## config.mk

```make
export PLATFORM = asap7
export DESIGN_NAME = canyon_input_cond
export DESIGN_NICKNAME = d
export VERILOG_FILES = /design/src/rtl/canyon_input_pkg.sv /design/src/rtl/canyon_coin_pulse.sv /design/src/rtl/canyon_input_cond.sv
export SDC_FILE = /design/constraint.sdc
export NUM_CORES = 1
export LEC_CHECK = 0
export ABC_AREA = 1
export ABC_CLOCK_PERIOD_IN_PS = 290
export BUFFER_PORTS_ARGS = -buffer_cell BUFx2_ASAP7_75t_R
export CORE_UTILIZATION = 50
export CORNER = BC
export DETAILED_ROUTE_END_ITERATION = 6
export HOLD_SLACK_MARGIN = 3.0
export PLACE_DENSITY = 0.72
export SYNTH_ARGS = -nofsm -noshare
export SYNTH_HDL_FRONTEND = slang
export SYNTH_SLANG_ARGS = --single-unit
```

## constraint.sdc

```tcl
# times in ps, capacitances in fF
create_clock -name clk_sys -period 290 [get_ports clk_sys]
set_input_delay 14.5 -clock clk_sys [delete_from_list [all_inputs] [get_ports clk_sys]]
set_output_delay 14.5 -clock clk_sys [all_outputs]
set_load 1 [all_outputs]
```

## src/rtl/canyon_input_pkg.sv

```systemverilog
// Shared scan codes and coin shaper state encoding for the Canyon Bomber input conditioner.
package canyon_input_pkg;
  localparam logic [8:0] KC_SPACE = 9'h029;
  localparam logic [8:0] KC_CTRL  = 9'h014;
  localparam logic [8:0] KC_F1    = 9'h005;
  localparam logic [8:0] KC_1     = 9'h016;
  localparam logic [8:0] KC_F2    = 9'h006;
  localparam logic [8:0] KC_2     = 9'h01E;
  localparam logic [8:0] KC_5     = 9'h02E;
  localparam logic [8:0] KC_6     = 9'h036;
  localparam logic [8:0] KC_A     = 9'h01C;

  typedef enum logic [1:0] {ARM, IDLE, PULSE} coin_state_t;
endpackage

```

## src/rtl/canyon_coin_pulse.sv

```systemverilog
// Turns a raw coin request into one active-low pulse of exactly COIN_CYC cycles per press.
module canyon_coin_pulse
  import canyon_input_pkg::*;
#(
  parameter int unsigned COIN_CYC = 600000
) (
  input  logic clk_sys,
  input  logic Reset_I,
  input  logic raw,
  output logic coin_n
);
  localparam int unsigned CW = (COIN_CYC > 1) ? $clog2(COIN_CYC) : 1;
  localparam logic [CW-1:0] CNT_LOAD = CW'(COIN_CYC - 1);

  coin_state_t   state_q, state_d;
  logic [CW-1:0] cnt_q, cnt_d;
  logic          coin_n_q, coin_n_d;

  always_ff @(posedge clk_sys) begin
    if (!Reset_I) begin
      state_q  <= ARM;
      cnt_q    <= '0;
      coin_n_q <= 1'b1;
    end else begin
      state_q  <= state_d;
      cnt_q    <= cnt_d;
      coin_n_q <= coin_n_d;
    end
  end

  // ARM waits for a release so a coin held through reset or a pulse never re-triggers.
  always_comb begin
    state_d  = state_q;
    cnt_d    = cnt_q;
    coin_n_d = coin_n_q;
    unique case (state_q)
      ARM: begin
        coin_n_d = 1'b1;
        if (!raw) state_d = IDLE;
      end
      IDLE: begin
        coin_n_d = 1'b1;
        if (raw) begin
          state_d  = PULSE;
          cnt_d    = CNT_LOAD;
          coin_n_d = 1'b0;
        end
      end
      PULSE: begin
        if (cnt_q == '0) begin
          coin_n_d = 1'b1;
          state_d  = raw ? ARM : IDLE;
        end else begin
          cnt_d = cnt_q - CW'(1);
        end
      end
      default: begin
        state_d  = ARM;
        coin_n_d = 1'b1;
      end
    endcase
  end

  assign coin_n = coin_n_q;
endmodule

```

## src/rtl/canyon_input_cond.sv

```systemverilog
// PS/2 key decode merged with MiSTer joystick words; registered active-low Coin/Start/Fire.
module canyon_input_cond
  import canyon_input_pkg::*;
#(
  parameter int unsigned COIN_CYC = 600000
) (
  input  logic        clk_sys,
  input  logic        Reset_I,
  input  logic [10:0] ps2_key,
  input  logic [15:0] joystick_0,
  input  logic [15:0] joystick_1,
  output logic        Coin1_O,
  output logic        Coin2_O,
  output logic        Start1_O,
  output logic        Start2_O,
  output logic        Fire1_O,
  output logic        Fire2_O
);
  logic tgl_q, ev;
  logic k_fire_q, k_fire2_q, k_start1_q, k_start2_q, k_coin1_q, k_coin2_q;
  logic k_fire_d, k_fire2_d, k_start1_d, k_start2_d, k_coin1_d, k_coin2_d;
  logic fire1_n_q, fire2_n_q, start1_n_q, start2_n_q;
  logic fire1, fire2, start1, start2, coin1_raw, coin2_raw;
  logic unused_joy;

  assign unused_joy = &{1'b0, joystick_0[15:7], joystick_0[3:0],
                        joystick_1[15:7], joystick_1[3:0]};

  // Tracking the toggle even in reset keeps the first post-reset cycle event-free.
  assign ev = ps2_key[10] ^ tgl_q;

  always_comb begin
    k_fire_d   = k_fire_q;
    k_fire2_d  = k_fire2_q;
    k_start1_d = k_start1_q;
    k_start2_d = k_start2_q;
    k_coin1_d  = k_coin1_q;
    k_coin2_d  = k_coin2_q;
    if (ev) begin
      case (ps2_key[8:0])
        KC_SPACE, KC_CTRL: k_fire_d   = ps2_key[9];
        KC_F1, KC_1:       k_start1_d = ps2_key[9];
        KC_F2, KC_2:       k_start2_d = ps2_key[9];
        KC_5:              k_coin1_d  = ps2_key[9];
        KC_6:              k_coin2_d  = ps2_key[9];
        KC_A:              k_fire2_d  = ps2_key[9];
        default: ;
      endcase
    end
  end

  assign fire1     = k_fire_q   | joystick_0[4];
  assign fire2     = k_fire2_q  | joystick_1[4];
  assign start1    = k_start1_q | joystick_0[5];
  assign start2    = k_start2_q | joystick_1[5];
  assign coin1_raw = k_coin1_q  | joystick_0[6] | joystick_1[6];
  assign coin2_raw = k_coin2_q;

  always_ff @(posedge clk_sys) begin
    tgl_q <= ps2_key[10];
    if (!Reset_I) begin
      k_fire_q   <= 1'b0;
      k_fire2_q  <= 1'b0;
      k_start1_q <= 1'b0;
      k_start2_q <= 1'b0;
      k_coin1_q  <= 1'b0;
      k_coin2_q  <= 1'b0;
      fire1_n_q  <= 1'b1;
      fire2_n_q  <= 1'b1;
      start1_n_q <= 1'b1;
      start2_n_q <= 1'b1;
    end else begin
      k_fire_q   <= k_fire_d;
      k_fire2_q  <= k_fire2_d;
      k_start1_q <= k_start1_d;
      k_start2_q <= k_start2_d;
      k_coin1_q  <= k_coin1_d;
      k_coin2_q  <= k_coin2_d;
      fire1_n_q  <= ~fire1;
      fire2_n_q  <= ~fire2;
      start1_n_q <= ~start1;
      start2_n_q <= ~start2;
    end
  end

  canyon_coin_pulse #(.COIN_CYC(COIN_CYC)) u_coin1 (
    .clk_sys (clk_sys),
    .Reset_I (Reset_I),
    .raw     (coin1_raw),
    .coin_n  (Coin1_O)
  );

  canyon_coin_pulse #(.COIN_CYC(COIN_CYC)) u_coin2 (
    .clk_sys (clk_sys),
    .Reset_I (Reset_I),
    .raw     (coin2_raw),
    .coin_n  (Coin2_O)
  );

  assign Fire1_O  = fire1_n_q;
  assign Fire2_O  = fire2_n_q;
  assign Start1_O = start1_n_q;
  assign Start2_O = start2_n_q;
endmodule
```

## Word level (Yosys, flattened, before mapping)

Cells that the tools add are included.

- Output and inout port bits: 6
- Bits of input ports: 45
- Flip-flop bits (word level): 57
- Logic and storage cells: 92

- Reduce and logical (&&, ||, !) cells: 19
- Bitwise operators: 11
- Multiplexer cells: 22
- Equal/unequal tests: 21
- $add $sub $neg: 2

Operators by type and width:

| kind | count |
|---|---|
| two-way mux 20 bit | 4 |
| case mux 20 bit (2 select lines) | 2 |
| zero test 20 bit | 2 |
| subtractor 20 x 1 -> 20 bit, second input constant | 2 |
| == test 9 x 5 -> 1 bit, second input constant | 4 |
| == test 9 x 6 -> 1 bit, second input constant | 3 |
| == test 9 x 3 -> 1 bit, second input constant | 2 |
| two-way mux 2 bit | 6 |
| case mux 2 bit (3 select lines) | 2 |
| AND reduction 2 bit | 6 |
| AND reduction 3 bit | 4 |
| != test 2 bit, second input constant | 5 |
| two-way mux 1 bit | 6 |
| != test 2 x 1 -> 1 bit, second input constant | 3 |
| bitwise OR 1 bit | 6 |
| OR reduction 2 bit | 3 |
| == test 2 x 1 -> 1 bit, second input constant | 2 |
| == test 2 bit, second input constant | 2 |
| zero test 2 bit | 2 |
| NOT 1 bit | 4 |
| case mux 1 bit (2 select lines) | 2 |
| nonzero test 2 bit | 2 |
| bitwise XOR 1 bit | 1 |

## Logic depth before layout (Yosys ltp)

Gate-level depths: netlist of run 1.

- Word-level depth: 5
- Depth in mapped cells: 9
- Mapped depth without buffers: 8

## By module

A second synthesis of run 1 with hierarchy kept.

- Cells, all modules: 519
- Area, all modules: 59.705 um^2

Modules (own cells, without submodules):

| module | area an instance (um^2) | seq. area each (um^2) | instances | cells an instance |
|---|---|---|---|---|
| canyon_coin_pulse | 24.334 | 6.707 | 2 | 210 |
| canyon_input_cond | 11.037 | 3.208 | 1 | 99 |

## Worst setup path after synthesis of run 1

No wires, ideal clock.

- Kind: register to register
- Start point: register u_coin1.cnt_q[0]
- End point: register u_coin1.cnt_q[2]
- Cell stages (with the launch flop): 9
- Data required time: 276.7 ps
- Path slack: 65.8 ps
- Period minus slack after synthesis: 224.2 ps
- Arrival time: 210.8 ps
- Library setup time: 13.3 ps
- Buffers on the path: 1
- Cell sequence: DFFHQNx1 NAND2x2 NOR2x2 NAND2x2 NOR2x2 AOI21x1 NOR2x2 BUFx12f AOI211x1

- Longest elaborated chain between the ends: 3
- Elaborated cells on any way between the ends: 6
- Classes of those cells: 1 x add/sub; 1 x eq/ne; 2 x mux; 2 x reduce/logical

RTL lines:

| item | line | source |
|---|---|---|
| from (decl) | canyon_coin_pulse.sv:16 | `logic [CW-1:0] cnt_q, cnt_d;` |
| from (signal assigned) | canyon_coin_pulse.sv:26 | `cnt_q <= cnt_d;` |
| subtractor 20 x 1 -> 20 bit or zero test 20 bit (tied branches) | canyon_coin_pulse.sv:54, canyon_coin_pulse.sv:50 |  |
| two-way mux 20 bit or != test 2 bit (tied branches) | n/a |  |
| case mux 20 bit (2 select lines) or AND reduction 3 bit (tied branches) | n/a |  |

Parallel ways exist; a longest one is shown, timed or not. The select of a mux whose other input is x is not followed.
A chain may end at the register's enable or synchronous reset.

## Worst setup path after layout of run 1

- Start point: register u_coin1.cnt_q[0]
- End point: register u_coin1.cnt_q[18]

The elaborated chain is that of the path after synthesis.

==> flow_summary.toml, run 1 <==
[worst_setup_path]
crit_path_max_incr_delay_ps = 56
path_buf_inv = 0
crit_top_cell = "NOR2x2_ASAP7_75t_R"
timing.critical_path.from_type = "flip-flop"
timing.critical_path.cells = "NAND2x2, NOR2x2, NAND2x2, NOR2x2, AOI21x1, NOR2x2, NAND2x1, AOI21x1"
crit_fanout = 19
critical-path-top-delay-family = "simple AND/OR/NAND/NOR gates"
worst-endpoint-required_ps = 330
length_in_cells_of_the_worst_reg_to_reg_path = 8
critical_path_depth = 8
element_type_at_the_critical_path_end = "flip-flop"
timing_worst_setup_path_type = "flip-flop to flip-flop"
worst-endpoint-arrival_ps = 288
critPathSlowestCell = "DFFHQNx1_ASAP7_75t_R"

[global_routing]
grt_max_degree = 41
globalRoute.totalOverflow = 0
via_count_of_the_first_global_routing_pass = 3551
grt_pass1_wl_mm = 1.46
grtUsageTotal = 0.0727

[synthesis]
synth-seq-area-share = 0.312
synth.lib_cells_used.distinct = 28
synthesis.instances = 447
yosys_warnings = 1
synth_ff_type = "DFFHQNx1_ASAP7_75t_R"
ys_ff_latch = 57
syn_area_um2 = 53.3
syn_nets = 492
avgSynthCellArea_um2 = 0.119
ys_async_sr_fraction = 0

[finish]
layout-drive-gt1-share = 0.223
final_cell_count_no_fill = 572
final_net_count = 539
final_design_area_no_fill_um2 = 59.2
synthToLayoutAreaGrowth_pct = 11.0
antenna_cells = 0

[timing]
rsz0062_at_grt = "false"
report.final.slew_viol_count = 0
final_hold_viol_count = 0
tightest_slew_ps = 113
number_of_failing_setup_endpoints_in_the_final_timing_report = 0
max_freq_mhz = 4030
timing.final.crit_period_ps = 248
post-route-worst-setup-slack_ps = 41.7
hold-worst-slack_ps = 7.03
final_worst_path_cycle_share = 0.856
final.setup.tns_ps = 0
worst_slew_margin_rel = 0.647
clock_skew_ps = 4.02

[clocking]
cts_max_level = 3
cts_inserted_buffers = 9
worst_skew_pair_later_pin_latency_ps = 45
clk_transition_reported_paths_ps = 23
post_cts.repair.setup_buffers = 0
clk_path_buf_depth = 2
cts_root_buffer = "BUFx2_ASAP7_75t_R"
cts_tree = "built"
cts.sinks = 57

[drt]
drt_wl_total_um = 842
drt_pass1_iterations = 3
route.vias.total = 3562
drt_first_iter_violations = 38
remaining_drc_errors = 0
postRouteAntennaNets = 0
detail_route.vias_per_cell = 6.23
final_routed_wire_length_divided_by_cell_count_um = 1.47

[placed_design]
placement.setup.worst_slack_ps = 41.5
dp_hpwl_um = 601
placement.io_buffers = 24
placedInstanceArea_um2 = 56.5
gp_congestion = 0.505
dp.cells = 538

[power_and_ir_drop]
ir_worst_vdd_uv = 2990
power_density_nw_per_um2 = 11600
reported_leakage_power_nw = 36.3

[die]
rows = 37
floorplan.die.width_um = 12.3
design.core.area_um2 = 102
fp.dieArea_um2 = 152
start_util = 0.520
top_level_port_count = 51
die_height_um = 12.3

[hold_path]
min_path_type = "input port to flip-flop"
timing.hold.worst_path_depth = 5

[status]
status = "complete, no violations"

[flow_run]
max_cap_violations = 0
-- report_power, final --
| part | internal, W | switching [W] |
|---|---|---|
| Clock | 0.0000846 | 0.000111 |
| Combinational | 0.0000645 | 0.000107 |
| Sequential | 0.000309 | 0.0000119 |
| Total | 0.000458 | 0.000230 |
-- worst register-to-register path, stage delays in order, from the launching register on --
cell and delay (ps):
DFFHQNx1_ASAP7_75t_R 56, NAND2x2_ASAP7_75t_R 21, NOR2x2_ASAP7_75t_R 23, NAND2x2_ASAP7_75t_R 28, NOR2x2_ASAP7_75t_R 17, AOI21x1_ASAP7_75t_R 20
NOR2x2_ASAP7_75t_R 41, NAND2x1_ASAP7_75t_R 26, AOI21x1_ASAP7_75t_R 11
-- cell usage after synthesis, types with 2 or more instances --
library cell | instances | area, um^2
NAND2x1_ASAP7_75t_R | 72 | 6.30
INVx1_ASAP7_75t_R | 70 | 3.06
DFFHQNx1_ASAP7_75t_R | 57 | 16.6
NOR2x1_ASAP7_75t_R | 49 | 4.29
AOI21x1_ASAP7_75t_R | 47 | 5.48
OAI21x1_ASAP7_75t_R | 25 | 2.92
AND2x2_ASAP7_75t_R | 21 | 1.84
AO21x1_ASAP7_75t_R | 20 | 1.75
AND3x1_ASAP7_75t_R | 10 | 0.875
NOR3x1_ASAP7_75t_R | 8 | 1.28
XOR2x2_ASAP7_75t_R | 8 | 1.28
BUFx2_ASAP7_75t_R | 7 | 0.510
NAND3x1_ASAP7_75t_R | 7 | 1.12
NOR2x2_ASAP7_75t_R | 7 | 1.02
OR4x1_ASAP7_75t_R | 7 | 0.714
AOI211x1_ASAP7_75t_R | 6 | 1.05
AND4x1_ASAP7_75t_R | 5 | 0.510
OA21x2_ASAP7_75t_R | 5 | 0.510
NAND2x2_ASAP7_75t_R | 4 | 0.583
OAI22x1_ASAP7_75t_R | 2 | 0.292
OR2x2_ASAP7_75t_R | 2 | 0.175
XNOR2x2_ASAP7_75t_R | 2 | 0.321
-- metrics by stage --
stage	utilization	power, W
final	0.578	0.000688
after global routing	0.578	0.000710
after CTS	0.577	0.000692
after detailed placement	0.551	0.000499
after global placement	0.551	0.000498
after floorplan	-	0.000480
-- layer usage --
layer | vias up | GRT usage | routed length, um
M3 | 94 | 0.155 | 431
M1 | 1522 | - | -
M6 | 0 | 0 | 0
M2 | 1915 | 0.151 | 342
M5 | 0 | 0.0325 | 32
M7 | - | 0 | 0
M4 | 31 | 0.0159 | 35
-- layout make-up --
class | count | area (um^2)
Tap cell | 74 | 2.16
Clock inverter | 2 | 0.146
Fill cell | 572 | 43.3
Multi-Input combinational cell | 309 | 32.6
Timing Repair Buffer | 46 | 3.40
Clock buffer | 13 | 1.15
Inverter | 71 | 3.12
Sequential cell | 57 | 16.6
-- cells by family after synthesis --
logic type / count (synthesis) / share of synthesized area
flops: 57 / 0.312
compound gates: 106 / 0.229
xor+xnor: 10 / 0.0301
simple gates: 193 / 0.352
buf+inv: 81 / 0.0773
-- registers in the layout, summed over array words and instances, names as in the netlist, 2 cells and up --
register	cells
u_coin1.cnt_q	20
u_coin1.state_q	2
u_coin2.cnt_q	20
u_coin2.state_q	2
-- worst paths after layout --
kind,slack (ps),from,endpoint
setup / recovery,42,u_coin1.cnt_q[0]$_SDFFE_PN0P_,u_coin1.cnt_q[18]$_SDFFE_PN0P_
hold / removal,7,ps2_key[4],k_start2_q$_SDFFE_PN0P_
setup reg to reg,42,u_coin1.cnt_q[0]$_SDFFE_PN0P_,u_coin1.cnt_q[18]$_SDFFE_PN0P_
hold reg to reg,35,u_coin2.coin_n$_SDFFE_PN1P_,u_coin2.coin_n$_SDFFE_PN1P_
-- repair_timing --
action                                  in CTS  in global routing
endpoints found under the hold margin       18                  1
endpoints found under the setup margin       0                  0
hold buffers                                18                  1
gates resized for setup                      0                  0
-- cells in the final DEF, fill, tap and decap left out, drive strengths merged --
cell / count
NAND2: 76
INV: 73
BUF: 59
DFFHQN: 57
NOR2: 56
AOI21: 47
OAI21: 25
AND2: 21
AO21: 20
AND3: 10
NOR3: 8
XOR2: 8
NAND3: 7
OR4: 7
AOI211: 6
AND4: 5
OA21: 5
XNOR2: 2
OAI22: 2
OR2: 2
OR3: 1
AOI221: 1
Power figures use the tool's default switching activity.
==> inputs of run 2 (changes only) <==
- CORE_MARGIN: not set -> 1
- PLACE_DENSITY: 0.72 -> 0.7
- RECOVER_POWER: not set -> 50
==> flow_summary.toml, run 2 (synthesized netlist as in run 1, its figures left out) <==
[worst_setup_path]
path_buf_inv = 0
critical-path-top-delay-family = "simple AND/OR/NAND/NOR gates"
element_type_at_the_critical_path_end = "flip-flop"
crit_fanout = 19
crit_top_cell = "NOR2x2_ASAP7_75t_R"
crit_path_max_incr_delay_ps = 57
critical_path_depth = 8
length_in_cells_of_the_worst_reg_to_reg_path = 8
worst-endpoint-arrival_ps = 306
timing_worst_setup_path_type = "flip-flop to flip-flop"
timing.critical_path.cells = "NAND2x2, NOR2x2, NAND2x1, NOR2x2, AOI21x1, NOR2x2, NAND2x1, AOI21x1"
critPathSlowestCell = "DFFHQNx1_ASAP7_75t_R"
timing.critical_path.from_type = "flip-flop"
worst-endpoint-required_ps = 334

[drt]
drt_wl_total_um = 837
m4_length_um = 51
route.vias.total = 3502
drt_pass1_iterations = 3
final_routed_wire_length_divided_by_cell_count_um = 1.46
remaining_drc_errors = 0
routed-wl-m3_um = 407
detail_route.vias_per_cell = 6.10
drt_first_iter_violations = 36
postRouteAntennaNets = 0
m2_layer_wirelength_in_the_final_routing_um = 355

[global_routing]
grtUsageTotal = 0.0741
grt_pass1_wl_mm = 1.49
m3_track_utilization_from_global_routing = 0.146
via_count_of_the_first_global_routing_pass = 3537
m4_usage = 0.0198
globalRoute.totalOverflow = 0
grt_max_degree = 38
grt-busiest-layer = "M2"
gr-usage-m2 = 0.168

[finish]
largest_registers = "u_coin1.cnt_q (20), u_coin2.cnt_q (20)"
synthToLayoutAreaGrowth_pct = 12.7
layout_commonest_cell = "NAND2x1_ASAP7_75t_R"
antenna_cells = 0
most-common-layout-cells = "NAND2x1_ASAP7_75t_R (74), INVx1_ASAP7_75t_R (70), DFFHQNx1_ASAP7_75t_R (57), BUFx2_ASAP7_75t_R (54), NOR2x1_ASAP7_75t_R (50)"
final_layout_fill_cell_count = 558
final_net_count = 540
layout-drive-gt1-share = 0.220

[timing]
hold-worst-slack_ps = 5.75
final_worst_path_cycle_share = 0.904
clock_skew_ps = 3.99
max_freq_mhz = 3810
worst_slew_margin_rel = 0.652
final_hold_viol_count = 0
number_of_failing_setup_endpoints_in_the_final_timing_report = 0
timing.final.crit_period_ps = 262
report.final.slew_viol_count = 0
final.setup.tns_ps = 0
tightest_slew_ps = 111
rsz0062_at_grt = "false"

[die]
rows = 37
die_height_um = 12.3
start_util = 0.520
fp.dieArea_um2 = 152
top_level_port_count = 51
design.core.area_um2 = 102
floorplan.die.width_um = 12.3

[power_and_ir_drop]
ir_worst_vdd_uv = 4810
power.share.switching = 0.296
power.share.clock = 0.388
sequentialPowerShare = 0.399
report.power.total_w = 0.000804
net-switching-power_w = 0.000238
power_report.internal_total_w = 0.000566
reported_leakage_power_nw = 37.2
comb_power_share = 0.213
power_density_nw_per_um2 = 13400

[clocking]
cts_inserted_buffers = 9
cts_tree = "built"
cts.sinks = 57
clk_path_buf_depth = 2
cts_max_level = 3
worst_skew_pair_later_pin_latency_ps = 46
clk_transition_reported_paths_ps = 24
hold_buffers = 19
post_cts.repair.setup_buffers = 0
cts_root_buffer = "BUFx2_ASAP7_75t_R"
post_cts_resized = 0

[status]
status = "complete, no violations"

[placed_design]
placement.io_buffers = 24
gp_congestion = 0.501
dp_hpwl_um = 600

[hold_path]
min_path_type = "input port to flip-flop"
timing.hold.worst_path_depth = 5

[flow_run]
max_cap_violations = 0
==> run 2: cell count changes in the layout (fill, tap and decap cells not counted) <==
| cell | change |
|---|---|
| BUFx6f_ASAP7_75t_R | +1 |
| BUFx3_ASAP7_75t_R | -1 |
| NAND2x1_ASAP7_75t_R | +2 |
| NAND2x2_ASAP7_75t_R | -2 |
| BUFx24_ASAP7_75t_R | +2 |
| NOR2x1_ASAP7_75t_R | +1 |
| NOR2x2_ASAP7_75t_R | -1 |
| INVx3_ASAP7_75t_R | -1 |
| BUFx12_ASAP7_75t_R | +1 |
==> run 2: power groups by stage <==
stage	Combinational (W)	Sequential [W]	Clock, W
2_1_floorplan	0.000149	0.000332	0
3_3_place_gp	0.000166	0.000333	0
3_5_place_dp	0.000167	0.000333	0
4_1_cts	0.000173	0.000321	0.000315
5_1_grt	0.000180	0.000322	0.000326
6_report	0.000171	0.000321	0.000312
==> run 2: worst register-to-register path, stage delays in order, from the launching register on <==
cell and delay (ps):
DFFHQNx1_ASAP7_75t_R 57, NAND2x2_ASAP7_75t_R 22, NOR2x2_ASAP7_75t_R 22, NAND2x1_ASAP7_75t_R 42, NOR2x2_ASAP7_75t_R 21, AOI21x1_ASAP7_75t_R 22, NOR2x2_ASAP7_75t_R 40, NAND2x1_ASAP7_75t_R 26
AOI21x1_ASAP7_75t_R 8
==> run 2: routing by layer <==
layer  up-vias  share of wire
M7           -              0
M4          16          0.061
M6           0              0
M1        1525              -
M2        1854           0.42
M3         107           0.49
M5           0          0.026
==> run 2: final timing paths <==
kind,start,to,slack (ps)
hold reg to reg,u_coin2.coin_n$_SDFFE_PN1P_,u_coin2.coin_n$_SDFFE_PN1P_,36
hold / removal,joystick_0[5],Start1_O$_SDFF_PN1_,6
setup / recovery,u_coin1.cnt_q[0]$_SDFFE_PN0P_,u_coin1.cnt_q[6]$_SDFFE_PN0P_,28
setup reg to reg,u_coin1.cnt_q[0]$_SDFFE_PN0P_,u_coin1.cnt_q[6]$_SDFFE_PN0P_,28
==> run 2: layout make-up <==
class | instances | area [um^2] | share of cell area
Inverter | 71 | 3.12 | 0.0519
Multi-Input combinational cell | 309 | 32.4 | 0.539
Sequential cell | 57 | 16.6 | 0.276
Timing Repair Buffer | 47 | 3.53 | 0.0587
Tap cell | 74 | 2.16 | 0.0359
Clock inverter | 1 | 0.0729 | 0.00121
Clock buffer | 15 | 2.19 | 0.0364
==> run 2: metrics by stage <==
| step | util | worst slack, ps | std cells | instance area [um^2] |
|---|---|---|---|---|
| 2_1_floorplan | - | 65.8 | 447 | 53.3 |
| 3_3_place_gp | 0.553 | 45.1 | 539 | 56.7 |
| 3_5_place_dp | 0.553 | 42.4 | 539 | 56.7 |
| 4_1_cts | 0.588 | 47.0 | 574 | 60.3 |
| 5_1_grt | 0.586 | 17.2 | 574 | 60.1 |
| 6_report | 0.586 | 27.8 | 574 | 60.1 |
